## src/rtl/regfile_wb_ctrl.sv

```systemverilog
// regfile_wb_ctrl
// Owns the single write port of the integer register file. Two result
// streams are merged here:
//   - ALU results: single cycle, never stalled, always win the port;
//   - long-latency (load, mul/div) results: buffered in a DEPTH-entry FIFO
//     behind a valid/ready handshake and drained when the ALU leaves the
//     port idle.
// Also keeps a per-register pending scoreboard so that decode can stall on
// registers that are still waiting for a long-latency result.
//
// Ports
//   clk, rst                  clock, synchronous active-high reset
//   alu_v/alu_rd/alu_wd       ALU result stream
//   lsu_v/lsu_rdy/lsu_rd/lsu_wd  long-latency result stream (valid/ready)
//   iss_v/iss_rd              long-latency op issued (sets pending bit)
//   q_ra1/q_ra2, busy1/busy2  scoreboard queries (combinational)
//   we/wa/wd                  register file write port (registered)
module regfile_wb_ctrl #(
    parameter int DEPTH = 4,
    parameter int PTRW  = 2
) (
    input  logic        clk,
    input  logic        rst,
    input  logic        alu_v,
    input  logic [4:0]  alu_rd,
    input  logic [31:0] alu_wd,
    input  logic        lsu_v,
    output logic        lsu_rdy,
    input  logic [4:0]  lsu_rd,
    input  logic [31:0] lsu_wd,
    input  logic        iss_v,
    input  logic [4:0]  iss_rd,
    input  logic [4:0]  q_ra1,
    input  logic [4:0]  q_ra2,
    output logic        busy1,
    output logic        busy2,
    output logic        we,
    output logic [4:0]  wa,
    output logic [31:0] wd
);

    localparam logic [PTRW:0] FULL = DEPTH[PTRW:0];

    logic [4:0]      fifo_rd [DEPTH];
    logic [31:0]     fifo_wd [DEPTH];
    logic [PTRW-1:0] wr_ptr;
    logic [PTRW-1:0] rd_ptr;
    logic [PTRW:0]   count;
    logic [31:0]     pend;

    logic        alu_sel;
    logic        push;
    logic        pop;
    logic [4:0]  head_rd;
    logic [31:0] head_wd;
    logic [31:0] pend_nxt;

    // Ready depends only on registered occupancy, never on lsu_v.
    assign lsu_rdy = !rst && (count != FULL);

    assign head_rd = fifo_rd[rd_ptr];
    assign head_wd = fifo_wd[rd_ptr];

    always_comb begin
        alu_sel = alu_v && (alu_rd != 5'd0);
        // Results for x0 are accepted (handshake completes) but dropped.
        push    = lsu_v && lsu_rdy && (lsu_rd != 5'd0);
        // An ALU write to x0 leaves the port free for the FIFO head.
        pop     = !alu_sel && (count != '0);
    end

    // Clear from the popped head first, then set from issue, so a new issue
    // to the same register on the same edge keeps the bit set.
    always_comb begin
        pend_nxt = pend;
        if (pop)
            pend_nxt[head_rd] = 1'b0;
        if (iss_v && (iss_rd != 5'd0))
            pend_nxt[iss_rd] = 1'b1;
        pend_nxt[0] = 1'b0;
    end

    assign busy1 = pend[q_ra1];
    assign busy2 = pend[q_ra2];

    always_ff @(posedge clk) begin
        if (rst) begin
            we     <= 1'b0;
            wa     <= '0;
            wd     <= '0;
            wr_ptr <= '0;
            rd_ptr <= '0;
            count  <= '0;
            pend   <= '0;
        end else begin
            if (alu_sel) begin
                we <= 1'b1;
                wa <= alu_rd;
                wd <= alu_wd;
            end else if (pop) begin
                we <= 1'b1;
                wa <= head_rd;
                wd <= head_wd;
            end else begin
                we <= 1'b0;
            end

            if (push) begin
                fifo_rd[wr_ptr] <= lsu_rd;
                fifo_wd[wr_ptr] <= lsu_wd;
                wr_ptr          <= wr_ptr + 1'b1;
            end
            if (pop)
                rd_ptr <= rd_ptr + 1'b1;

            case ({push, pop})
                2'b10:   count <= count + 1'b1;
                2'b01:   count <= count - 1'b1;
                default: count <= count;
            endcase

            pend <= pend_nxt;
        end
    end

endmodule

```

## config.mk

```make
export PLATFORM = asap7
export DESIGN_NAME = regfile_wb_ctrl
export DESIGN_NICKNAME = d
export VERILOG_FILES = /design/src/rtl/regfile_wb_ctrl.sv
export SDC_FILE = /design/constraint.sdc
export NUM_CORES = 1
export LEC_CHECK = 0
export BUFFER_PORTS_ARGS = -buffer_cell BUFx4_ASAP7_75t_R
export CAP_MARGIN = 40
export CELL_PAD_IN_SITES_DETAIL_PLACEMENT = 1
export CELL_PAD_IN_SITES_GLOBAL_PLACEMENT = 1
export CORE_ASPECT_RATIO = 0.6
export CORE_UTILIZATION = 35
export CORNER = BC
export DETAILED_ROUTE_END_ITERATION = 16
export PLACE_DENSITY = 0.64
export RECOVER_POWER = 100
export SKIP_LAST_GASP = 1
export SLEW_MARGIN = 25
export SYNTH_ARGS = -nofsm -noshare
export SYNTH_HDL_FRONTEND = slang
export SYNTH_SLANG_ARGS = --single-unit
```

## constraint.sdc

```tcl
# times in ps, capacitances in fF
create_clock -name clk -period 222 [get_ports clk]
set_clock_uncertainty 5 [all_clocks]
set_input_delay 33.3 -clock clk [delete_from_list [all_inputs] [get_ports clk]]
set_output_delay 33.3 -clock clk [all_outputs]
set_load 3 [all_outputs]
```

---- Yosys cells after proc, flatten, opt, wreduce, memory -nomap -nowiden ----
Memories as Yosys holds them, arrays and structs flattened. A register that Yosys moved wholly into a read port is not among the register bits.
Cells that the tools add are included.
storage, ports and cells
  register bits ........................... 77
  memory bits (writable) .................. 148
  input port bits ......................... 94
  output and inout bits ................... 41
  word-level logic and storage cells ...... 66
  memories kept ........................... 2
cells by class
  add/subtract/negate cells ............... 4
  order comparisons ....................... 6
  equal/unequal tests ..................... 3
  mux-type cells .......................... 24
  bitwise gates (word level) .............. 3
  reduce and logical (&&, ||, !) cells .... 16
memories
  name     words  bits a word  read ports  clocked after Yosys merged registers in  wr ports  RTL line  text
  fifo_wd  4      32           1           1                                        1         45        logic [31:0] fifo_wd [DEPTH];
  fifo_rd  4      5            1           1                                        1         44        logic [4:0] fifo_rd [DEPTH];
operators by type and width
  cell                   number
  $mux W32               4
  $and A32 B32 Y32       1
  $not A32 Y32           1
  $or A32 B32 Y32        1
  $lt A5 B6 Y1 const B   4
  $reduce_bool A5 Y1     3
  $bmux W1 S5            2
  $demux W1 S5           2
  $ge A5 B1 Y1 const B   2
  $mux W5                2
  $mux W1                9
  $logic_and A1 B1 Y1    8
  $mux W2                4
  $pmux W3 S2            1
  $add A2 B1 Y2 const B  2
  $reduce_bool A2 Y1     2
  $add A3 B1 Y3 const B  1
  $ne A3 B3 Y1 const B   1
  $reduce_bool A3 Y1     1
  $sub A3 B1 Y3 const B  1
  $eq A2 B1 Y1 const B   1
  $eq A2 B2 Y1 const B   1
  $logic_not A1 Y1       2

---- Logic depth before layout (Yosys ltp) ----
Gate-level depths: netlist (run 1).
  word-level depth ........................ 9
  depth in mapped cells ................... 8
  depth with buffers taken out ............ 5

---- Worst setup path before layout (run 1) ----
OpenSTA, ideal clock, no wires.
  path kind ............................... input port to output port
  start ................................... in q_ra2[1]
  end ..................................... out busy2
  arrival ................................. 174.9 ps
  data required time ...................... 183.7 ps
  path slack .............................. 8.8 ps
  stages on the path ...................... 7
  buffers on the path ..................... 2
  cells stage by stage .................... BUFx2 > BUFx2 > NAND2x1 > OA211x2 > AO21x1 > OR5x1 > AND4x1
on the way
  cells in the longest elaborated chain, start to end .. 2
RTL lines
  element                        RTL line  text
  start: declaration             34        input logic [4:0] q_ra2,
  $bmux W1 S5                    84        assign busy2 = pend[q_ra2];
  $mux W1 (not written as such)  84
  end: declaration               36        output logic busy2,
Every way passes these cells. The select of a mux whose other input is x is not followed.

---- Worst setup path after layout (run 1) ----
  start ................................... reg pend[14]
  end ..................................... out busy1
on the way
  cells in the longest elaborated chain, start to end .. 2
RTL lines
  element                        RTL line  text
  start: declaration             49        logic [31:0] pend;
  start signal: assignment       122       pend <= pend_nxt;
  $bmux W1 S5                    83        assign busy1 = pend[q_ra1];
  $mux W1 (not written as such)  83
  end: declaration               35        output logic busy1,
Every way passes these cells. The select of a mux whose other input is x is not followed.

==> results.yml, run 1 <==
status:
  status: "finished, violations left"
  violations: "negative setup slack"
synth:
  netlist_instances: 1343
  yosysUniqueCellTypes: 32
  synth-async-reset-ratio_pct: 0
  synth_top_area_cell: "DFFHQNx1"
  synthAdderAreaFrac_pct: 0
  netlist.area_leader.share_pct: 39.8
  synth_area_um2: 166
  synth_common_cells: "DFFHQNx1, INVx1, AO21x1, NAND2x1, NOR2x1"
  synth_comb_area_leader: "simple AND/OR/NAND/NOR gates"
  synth_nets: 1437
  synth-compound-area-share_pct: 23.4
  ys_warn_count: 1
  ys_seq_elements: 226
  yosysMostFrequentCell: "DFFHQNx1"
  synth.avg_cell_area_um2: 0.123
  synth_simple_gate_area_share_pct: 26.7
  synth-xor-area-share_pct: 0.194
  synth_flop_cell: "DFFHQNx1"
  synth.area.top_cells: "DFFHQNx1, AO21x1, NAND2x1"
  seq_area_frac_synth_pct: 39.8
clocking:
  clk_latency_ps: 63
  clk_path_buf_depth: 3
  root_buffer: "BUFx8"
  cts_buffers: 13
  cts_tree: "done"
  cts_sinks: 226
  clk_pin_slew_ps: 14
  htree_levels: 1
hold_path:
  hold_start: "lsu_wd[6]"
  hold_path_end: "fifo_wd[0][6]$_DFFE_PP_"
  hold_depth: 3
  min_path_type: "input pin to flip-flop"
power_and_ir_drop:
  p_comb_share_pct: 30.8
  p_leak_nw: 128
  pwr_density_cell_nw_per_um2: 24800
  p_total_w: 0.00485
  p_sw_share_pct: 29.9
  p_seq_share_pct: 46.9
  p_sw_w: 0.00145
  internal_power_w: 0.00340
  vdd_drop_max_mv: 8.61
  pwr-share-clk_pct: 22.3
worst_setup_path:
  critPathMaxStageDelay_ps: 46
  slowest_stage: "DFFHQNx1"
  critPathLaunchType: "flip-flop"
  arrival_ps: 221
  path_max_fanout: 2
  path_cells: "INVx1, AO21x1, AO222x2, OR4x1, AND4x1, BUFx4f"
  required_ps: 184
  crit_type: "flip-flop to primary output"
  cp-end-kind: "primary output"
  r2r_cells: 7
  regToRegSetupSlack_ps: -1
  r2r_end: "pend[18]$_SDFF_PP0_"
die:
  rows: 62
  coreArea_um2: 469
  die_height_um: 18.8
  dieArea_um2: 567
  io_pins: 135
  dieWidth_um: 30.1
  initial_core_util_pct: 35.3
sta:
  fin_ws_ps: -37.6
  max_freq_mhz: 3850
  worst_pin_slew_ps: 112
  maxSlewHeadroom_pct: 65.0
  fin_setup_tns_ps: -76.4
  rsz0062_at_grt: "true"
  hold-worst-slack_ps: 1.87
  fin_crit_ps: 260
  min_period_over_period_pct: 117
  drv_slew: 0
  setup_viol: 5
  hold_violations: 0
placed_design:
  dp_hpwl_um: 3010
  place.gp.congestion: 0.562
  portBuffers: 134
  dp.cells: 1607
final_layout:
  final-instance-count-excl-fill: 1756
  diodes: 0
  syn_to_final_growth_pct: 18.3
  drive_gt1_share_pct: 38.4
  fin_nets: 1689
  final_core_util_pct: 41.7
  filler_cell_count: 2986
global_route:
  m3_usage_pct: 15.9
  grt_pass1_wl_um: 6490
  grt_overflow: 0
  grt_pass1_vias: 11900
  grt_use_total_pct: 8.89
  grtUsagem4_pct: 1.93
  top_usage_layer: "M2"
  gr-usage-m2_pct: 24.1
  grt_max_degree: 61
drt:
  drc_errors: 0
  wl_per_cell_um: 2.44
  viasPerCell: 7.31
  drt_iter0_drc: 304
  antenna_left: 0
  num_vias: 12800
  dr.pass1.iters: 4
  drt_wl_total_um: 4280
run:
  cap_violations: 0
[cells in the final DEF (no fill, tap or decap), types with 7 or more instances in the layout]
cell type,count
AND2x2,96
AND3x1,10
AND4x1,31
AO21x1,151
AO21x2,30
AO32x1,38
AOI221x1,16
BUFx16f,10
BUFx2,136
BUFx3,56
BUFx4,132
BUFx6f,14
DFFHQNx1,224
INVx1,160
NAND2x1,144
NOR2x1,134
OA211x2,102
OA21x2,10
OR2x2,7
OR3x1,39
OR4x1,22
OR5x1,7
[cell families after synthesis]
| group | Yosys count |
|---|---|
| flip-flops | 226 |
| AND/OR/NAND/NOR | 493 |
| AO/OA/AOI/OAI | 360 |
| buffers and inverters | 262 |
| XOR/XNOR | 2 |
[power by group through the flow]
stage	sequential (W)	clock, W	combinational [W]
floorplan	0.00231	0	0.00115
global placement	0.00233	0	0.00144
detailed placement	0.00233	0	0.00144
CTS	0.00228	0.00110	0.00150
global route	0.00229	0.00114	0.00157
finish	0.00227	0.00108	0.00150
[area by class of cell]
type / instances / area [um2] / share of cell area (%)
inverters: 160 / 7.00 / 3.57
well taps: 156 / 4.55 / 2.32
clock buffers: 15 / 4.04 / 2.06
clock inverters: 5 / 0.437 / 0.223
repair buffers: 339 / 30.5 / 15.6
flip-flops and latches: 226 / 65.9 / 33.7
multi-input cells: 855 / 83.3 / 42.6
[worst max-delay path, delay by kind of cell (launching register included)]
kind	cells	cell delay, ps
simple gates	2	37
buf+inv	2	28
compound gates	2	47
flops	1	46
[registers in the layout, summed over array words and instances (netlist names), 2 cells and up, named ones only]
signal   cells
pend        31
wr_ptr       2
rd_ptr       2
wa           5
fifo_rd     20
count        3
wd          32
fifo_wd    128
[worst max path at each step]
stage,to,depth (start not counted),from
after global routing,busy1,6,pend[20]$_SDFF_PP0_
after CTS,busy1,6,pend[20]$_SDFF_PP0_
after detailed placement,fifo_wd[3][9]$_DFFE_PP_,7,lsu_rd[4]
final,busy1,6,pend[14]$_SDFF_PP0_
after global placement,fifo_wd[3][8]$_DFFE_PP_,7,lsu_rd[4]
after floorplan,busy2,7,q_ra2[1]
[routing by layer]
metal | vias up | wire length [um]
M1 | 5040 | -
M2 | 7079 | 2070
M3 | 595 | 1800
M4 | 118 | 286
M5 | 0 | 121
M6 | 0 | 0
M7 | - | 0
[per-stage QoR]
step | area (um2) | setup slack [ps]
after floorplan | 166 | 8.79
after global placement | 183 | -6.41
after detailed placement | 183 | -8.02
after CTS | 196 | -39.3
after global routing | 196 | -44.3
final | 196 | -37.6
[repair_timing]
item                                    4_1_cts  5_1_grt
hold endpoints to repair                    175        1
resized for setup                             4        1
hold buffers                                114        1
pin swaps                                    17        1
endpoints found under the setup margin        2       12
setup buffers                                 9        5
(Power assumes the default switching activity.)
==> run 2, diff against run 1 <==
- MAX_ROUTING_LAYER: not set -> M5
==> run 2 against run 1 <==
The flow still finishes with violations (negative setup slack). Final cell count grew 0.28%. Wire length decreased by 0.23%. Global-route usage rose by 2.8 points. Non-clock buffer count is 4 higher. Count of clock-buffer cells in the layout is 5 higher. Die area stayed put. Sequential cell count is the same. Combinational power about the same. Sequential share of layout area shrank 0.15 points. Largest power group unchanged. Highest routed layer unchanged.
==> results.yml, run 2 (synthesis results as in run 1) <==
global_route:
  grt_overflow: 0
  grt_max_degree: 61
  m3_usage_pct: 16.3
  top_usage_layer: "M2"
  grt_pass1_vias: 11900
  grt_pass1_wl_um: 6550
  gr-usage-m2_pct: 24.3
  grt_use_total_pct: 11.7
  grtUsagem4_pct: 1.75
final_layout:
  fin_nets: 1693
  reg_top3: "fifo_wd (128), wd (32), pend (31)"
  final_area_um2: 197
  syn_to_final_growth_pct: 18.8
  filler_cell_count: 2980
  drive_gt1_share_pct: 38.7
  final_common_cell: "DFFHQNx1"
  largest_reg_flops: 128
  diodes: 0
  layout.cells.most_common_list: "DFFHQNx1, INVx1, AO21x1, NAND2x1, BUFx2"
  largest_register: "fifo_wd"
  final-instance-count-excl-fill: 1761
drt:
  wl_per_cell_um: 2.43
  dr.pass1.iters: 5
  drc_errors: 0
  drt_iter0_drc: 282
  antenna_left: 0
  viasPerCell: 7.22
  num_vias: 12700
  drt_wl_total_um: 4270
die:
  die_height_um: 18.8
  dieArea_um2: 567
  initial_core_util_pct: 35.3
  coreArea_um2: 469
  io_pins: 135
  rows: 62
  dieWidth_um: 30.1
status:
  violations: "negative setup slack"
  status: "finished, violations left"
clocking:
  clk_path_buf_depth: 3
  cts_buffers: 13
  clk_latency_ps: 65
  htree_levels: 1
  clk_pin_slew_ps: 16
  cts_tree: "done"
  cts_sinks: 226
  root_buffer: "BUFx8"
sta:
  fin_crit_ps: 259
  max_freq_mhz: 3870
  hold_violations: 0
  rsz0062_at_grt: "true"
  min_period_over_period_pct: 116
  fin_ws_ps: -36.6
  drv_slew: 0
  setup_viol: 18
  maxSlewHeadroom_pct: 73.4
  worst_pin_slew_ps: 85.1
power_and_ir_drop:
  internal_power_w: 0.00348
  p_comb_share_pct: 30.5
  p_seq_share_pct: 46.3
  pwr-share-clk_pct: 23.2
  pwr_density_cell_nw_per_um2: 25000
  p_leak_nw: 129
  p_sw_share_pct: 29.2
  vdd_drop_max_mv: 9.83
  p_total_w: 0.00491
  p_sw_w: 0.00143
hold_path:
  min_path_type: "input pin to flip-flop"
worst_setup_path:
  critPathLaunchType: "flip-flop"
  path_max_fanout: 2
  required_ps: 184
  path_cells: "INVx1, AO21x1, AO222x2, OR4x1, AND4x1, BUFx4f"
  arrival_ps: 220
  cp-end-kind: "primary output"
  crit_type: "flip-flop to primary output"
  regToRegSetupSlack_ps: -5
  critPathMaxStageDelay_ps: 44
  slowest_stage: "DFFHQNx1"
placed_design:
  dp.cells: 1610
  portBuffers: 134
  dp_hpwl_um: 3020
  pre_cts_ws_ps: -8.37
  place.gp.congestion: 0.640
  postPlaceCellArea_um2: 183
run:
  cap_violations: 0
run 2: changes by cell type in the layout (fill, tap and decap cells not counted), sizes merged:
cell and delta:
INV -4, BUF +9
run 2: routing by layer:
layer	wire [um]	part of all wire, %	up-vias
M1	-	-	5049
M2	2070	48	7026
M3	1840	43	523
M4	253	5.9	111
M5	109	2.6	0
M6	0	0	0
M7	0	0	-
run 2: timing repair:
action	CTS	global route
setup buffers	9	3
gates resized for setup	4	2
setup endpoints to repair	2	13
hold buffers	113	4
endpoints found under the hold margin	172	7
pin swaps	17	6
gates cloned	0	1
run 2: power by group through the flow:
stage	Combinational, W	Sequential, W	Clock (W)
3_3_place_gp	0.00144	0.00233	0
4_1_cts	0.00150	0.00228	0.00115
3_5_place_dp	0.00145	0.00233	0
5_1_grt	0.00158	0.00229	0.00119
6_report	0.00150	0.00227	0.00114
2_1_floorplan	0.00115	0.00231	0
run 2: through the flow:
stage | setup TNS (ps) | utilization, % | hold WS [ps]
2_1_floorplan | 0 | - | 31.9
3_3_place_gp | -187 | 39.0 | 38.7
6_report | -104 | 41.9 | 1.29
4_1_cts | -73.0 | 42.0 | 0.134
5_1_grt | -294 | 41.9 | 0.278
3_5_place_dp | -333 | 39.0 | 38.6
run 2: layout make-up:
cell class / instances / area [um2] / area share, %
multi-input combinational: 855 / 83.4 / 42.4
clock inverter: 1 / 0.0729 / 0.0371
timing repair buffer: 343 / 30.9 / 15.7
inverter: 160 / 7.00 / 3.56
tap: 156 / 4.55 / 2.31
sequential: 226 / 65.9 / 33.5
clock buffer: 20 / 4.81 / 2.45
run 2: path summary, 6_finish.rpt:
path | start | end | cells after the start
max reg2reg | flip-flop | pend[15]$_SDFF_PP0_ | 7
min reg2reg | pend[6]$_SDFF_PP0_ | pend[6]$_SDFF_PP0_ | 1
min | lsu_wd[12] | fifo_wd[1][12]$_DFFE_PP_ | 3
max | pend[11]$_SDFF_PP0_ | busy1 | 6
run 2: worst max-delay path: cells and delay by family, from the launching register on:
family / cells / cell delay, ps
AOI/OAI and AO/OA: 2 / 48
and+or+nand+nor: 2 / 36
buffers and inverters: 2 / 28
DFF: 1 / 44
==> run 3, diff against run 2 <==
- CORE_UTILIZATION: 35 -> 47
- PLACE_DENSITY: 0.64 -> 0.81
==> run 3 against run 2 <==
The run still ends with negative setup slack unresolved. Power fell by 0.62%. Fmax decreased by 2.3%. Count of clock-buffer cells in the layout fell by 4. Final cell count down 3.4%. Sequential cell count unchanged. Register-to-register slack lost 4 ps. Largest cell class unchanged. Largest power group unchanged.
==> results.yml, run 3 (synthesis results as in run 1) <==
status:
  status: "finished, violations left"
  violations: "negative setup slack"
worst_setup_path:
  required_ps: 184
  path_max_fanout: 3
  critPathLaunchType: "flip-flop"
  crit_type: "flip-flop to primary output"
  arrival_ps: 226
  cp-end-kind: "primary output"
die:
  dieArea_um2: 434
  rows: 53
  die_height_um: 16.5
  coreArea_um2: 346
  dieWidth_um: 26.2
  io_pins: 135
  initial_core_util_pct: 47.8
final_layout:
  final_common_cell: "DFFHQNx1"
  final_core_util_pct: 56.4
  largest_reg_flops: 128
  drive_gt1_share_pct: 38.3
  reg_top3: "fifo_wd (128), wd (32), pend (31)"
  fin_nets: 1684
  final_area_um2: 195
  syn_to_final_growth_pct: 17.9
  layout.cells.most_common_list: "DFFHQNx1, INVx1, AO21x1, NAND2x1, BUFx2"
  diodes: 0
  largest_register: "fifo_wd"
sta:
  min_period_over_period_pct: 119
  fin_ws_ps: -42.6
  maxSlewHeadroom_pct: 75.2
  rsz0062_at_grt: "true"
  fin_crit_ps: 265
  setup_viol: 41
  hold_violations: 0
  max_freq_mhz: 3780
  worst_pin_slew_ps: 79.2
  drv_slew: 0
clocking:
  cts_sinks: 226
  cts_tree: "done"
  clk_latency_ps: 66
  htree_levels: 1
  cts_buffers: 13
  root_buffer: "BUFx8"
  clk_pin_slew_ps: 30
  clk_path_buf_depth: 3
placed_design:
  postPlaceCellArea_um2: 182
  pre_cts_ws_ps: -5.57
  dp_hpwl_um: 2840
  portBuffers: 134
  place.gp.congestion: 0.671
drt:
  viasPerCell: 7.52
  wl_m2_um: 1800
  num_vias: 12800
  wl_per_cell_um: 2.43
  antenna_left: 0
  drt_wl_total_um: 4130
  dr.pass1.iters: 4
  drc_errors: 0
  drt_iter0_drc: 256
  wl_m4_um: 399
  dr_wl_m3_um: 1830
run:
  cap_violations: 0
hold_path:
  min_path_type: "input pin to flip-flop"
power_and_ir_drop:
  p_leak_nw: 128
  vdd_drop_max_mv: 8.20
  pwr_density_cell_nw_per_um2: 25000
global_route:
  grt_overflow: 0
  grt_max_degree: 61
  grt_pass1_wl_um: 6420
  grt_pass1_vias: 12100
  grt_use_total_pct: 14.6
## run 3: cell count changes in the layout (fill, tap and decap cells not counted), moves of 2 or more
cell / before / now
BUFx2: 139 / 137
BUFx4f: 6 / 4
BUFx12: 3 / 0
BUFx3: 55 / 41
BUFx6f: 15 / 23
DFFHQNx1: 224 / 222
## run 3: per-stage QoR
| step | setup TNS [ps] | power (W) | cells | hold WS (ps) |
|---|---|---|---|---|
| CTS | -68.8 | 0.00490 | 1700 | 0.218 |
| global placement | -4.77 | 0.00377 | 1555 | 37.4 |
| global route | -354 | 0.00502 | 1702 | 3.16 |
| detailed placement | -5.57 | 0.00379 | 1555 | 38.3 |
| floorplan | 0 | 0.00346 | 1343 | 31.9 |
| finish | -209 | 0.00488 | 1702 | 0.588 |
## run 3: timing repair
item,CTS,global route
setup buffers,8,0
hold buffers,116,2
endpoints found under the hold margin,165,4
pin swaps,26,0
resized for setup,5,1
setup endpoints to repair,2,23
## run 3: final cells by class
class | count | area, um2
clock inverter | 5 | 1.20
inverter | 160 | 7.00
multi-input combinational | 855 | 83.3
timing repair buffer | 334 | 30.6
tap | 106 | 3.09
fill | 2516 | 151
clock buffer | 16 | 4.04
sequential | 226 | 66.0
## run 3: where the power goes
group / switching (W) / internal [W] / total, W / leakage (nW)
registers: 0.000233 / 0.00205 / 0.00228 / 35.9
clock network: 0.000571 / 0.000524 / 0.00109 / 4.43
logic: 0.000668 / 0.000840 / 0.00151 / 88.1
total: 0.00147 / 0.00341 / 0.00488 / 128
## run 3: final timing paths
path,startpoint,to,slack (ps),cells after the start
max reg2reg,count[0]$_SDFFE_PP0P_,fifo_wd[0][30]$_DFFE_PP_,-9,6
max,pend[17]$_SDFF_PP0_,busy1,-43,6
min reg2reg,pend[2]$_SDFF_PP0_,pend[2]$_SDFF_PP0_,38,1
min,alu_v,wa[3]$_SDFFE_PP0P_,0.6,3
## run 3: routing by layer
| layer | track usage [%] | share of wire [%] | vias to the layer above |
|---|---|---|---|
| M1 | - | - | 5031 |
| M2 | 29.1 | 43 | 6988 |
| M3 | 21.2 | 44 | 654 |
| M4 | 2.96 | 9.7 | 121 |
| M5 | 1.66 | 2.4 | 0 |
| M6 | - | 0 | 0 |
| M7 | - | 0 | - |
## run 3: worst max-delay path, cell delays in order, from the launching register on
cell and delay, ps:
DFFHQNx1 53, NOR2x1 11, AO21x1 17, AO222x2 29, OR4x1 23, AND4x1 13
BUFx4f 14
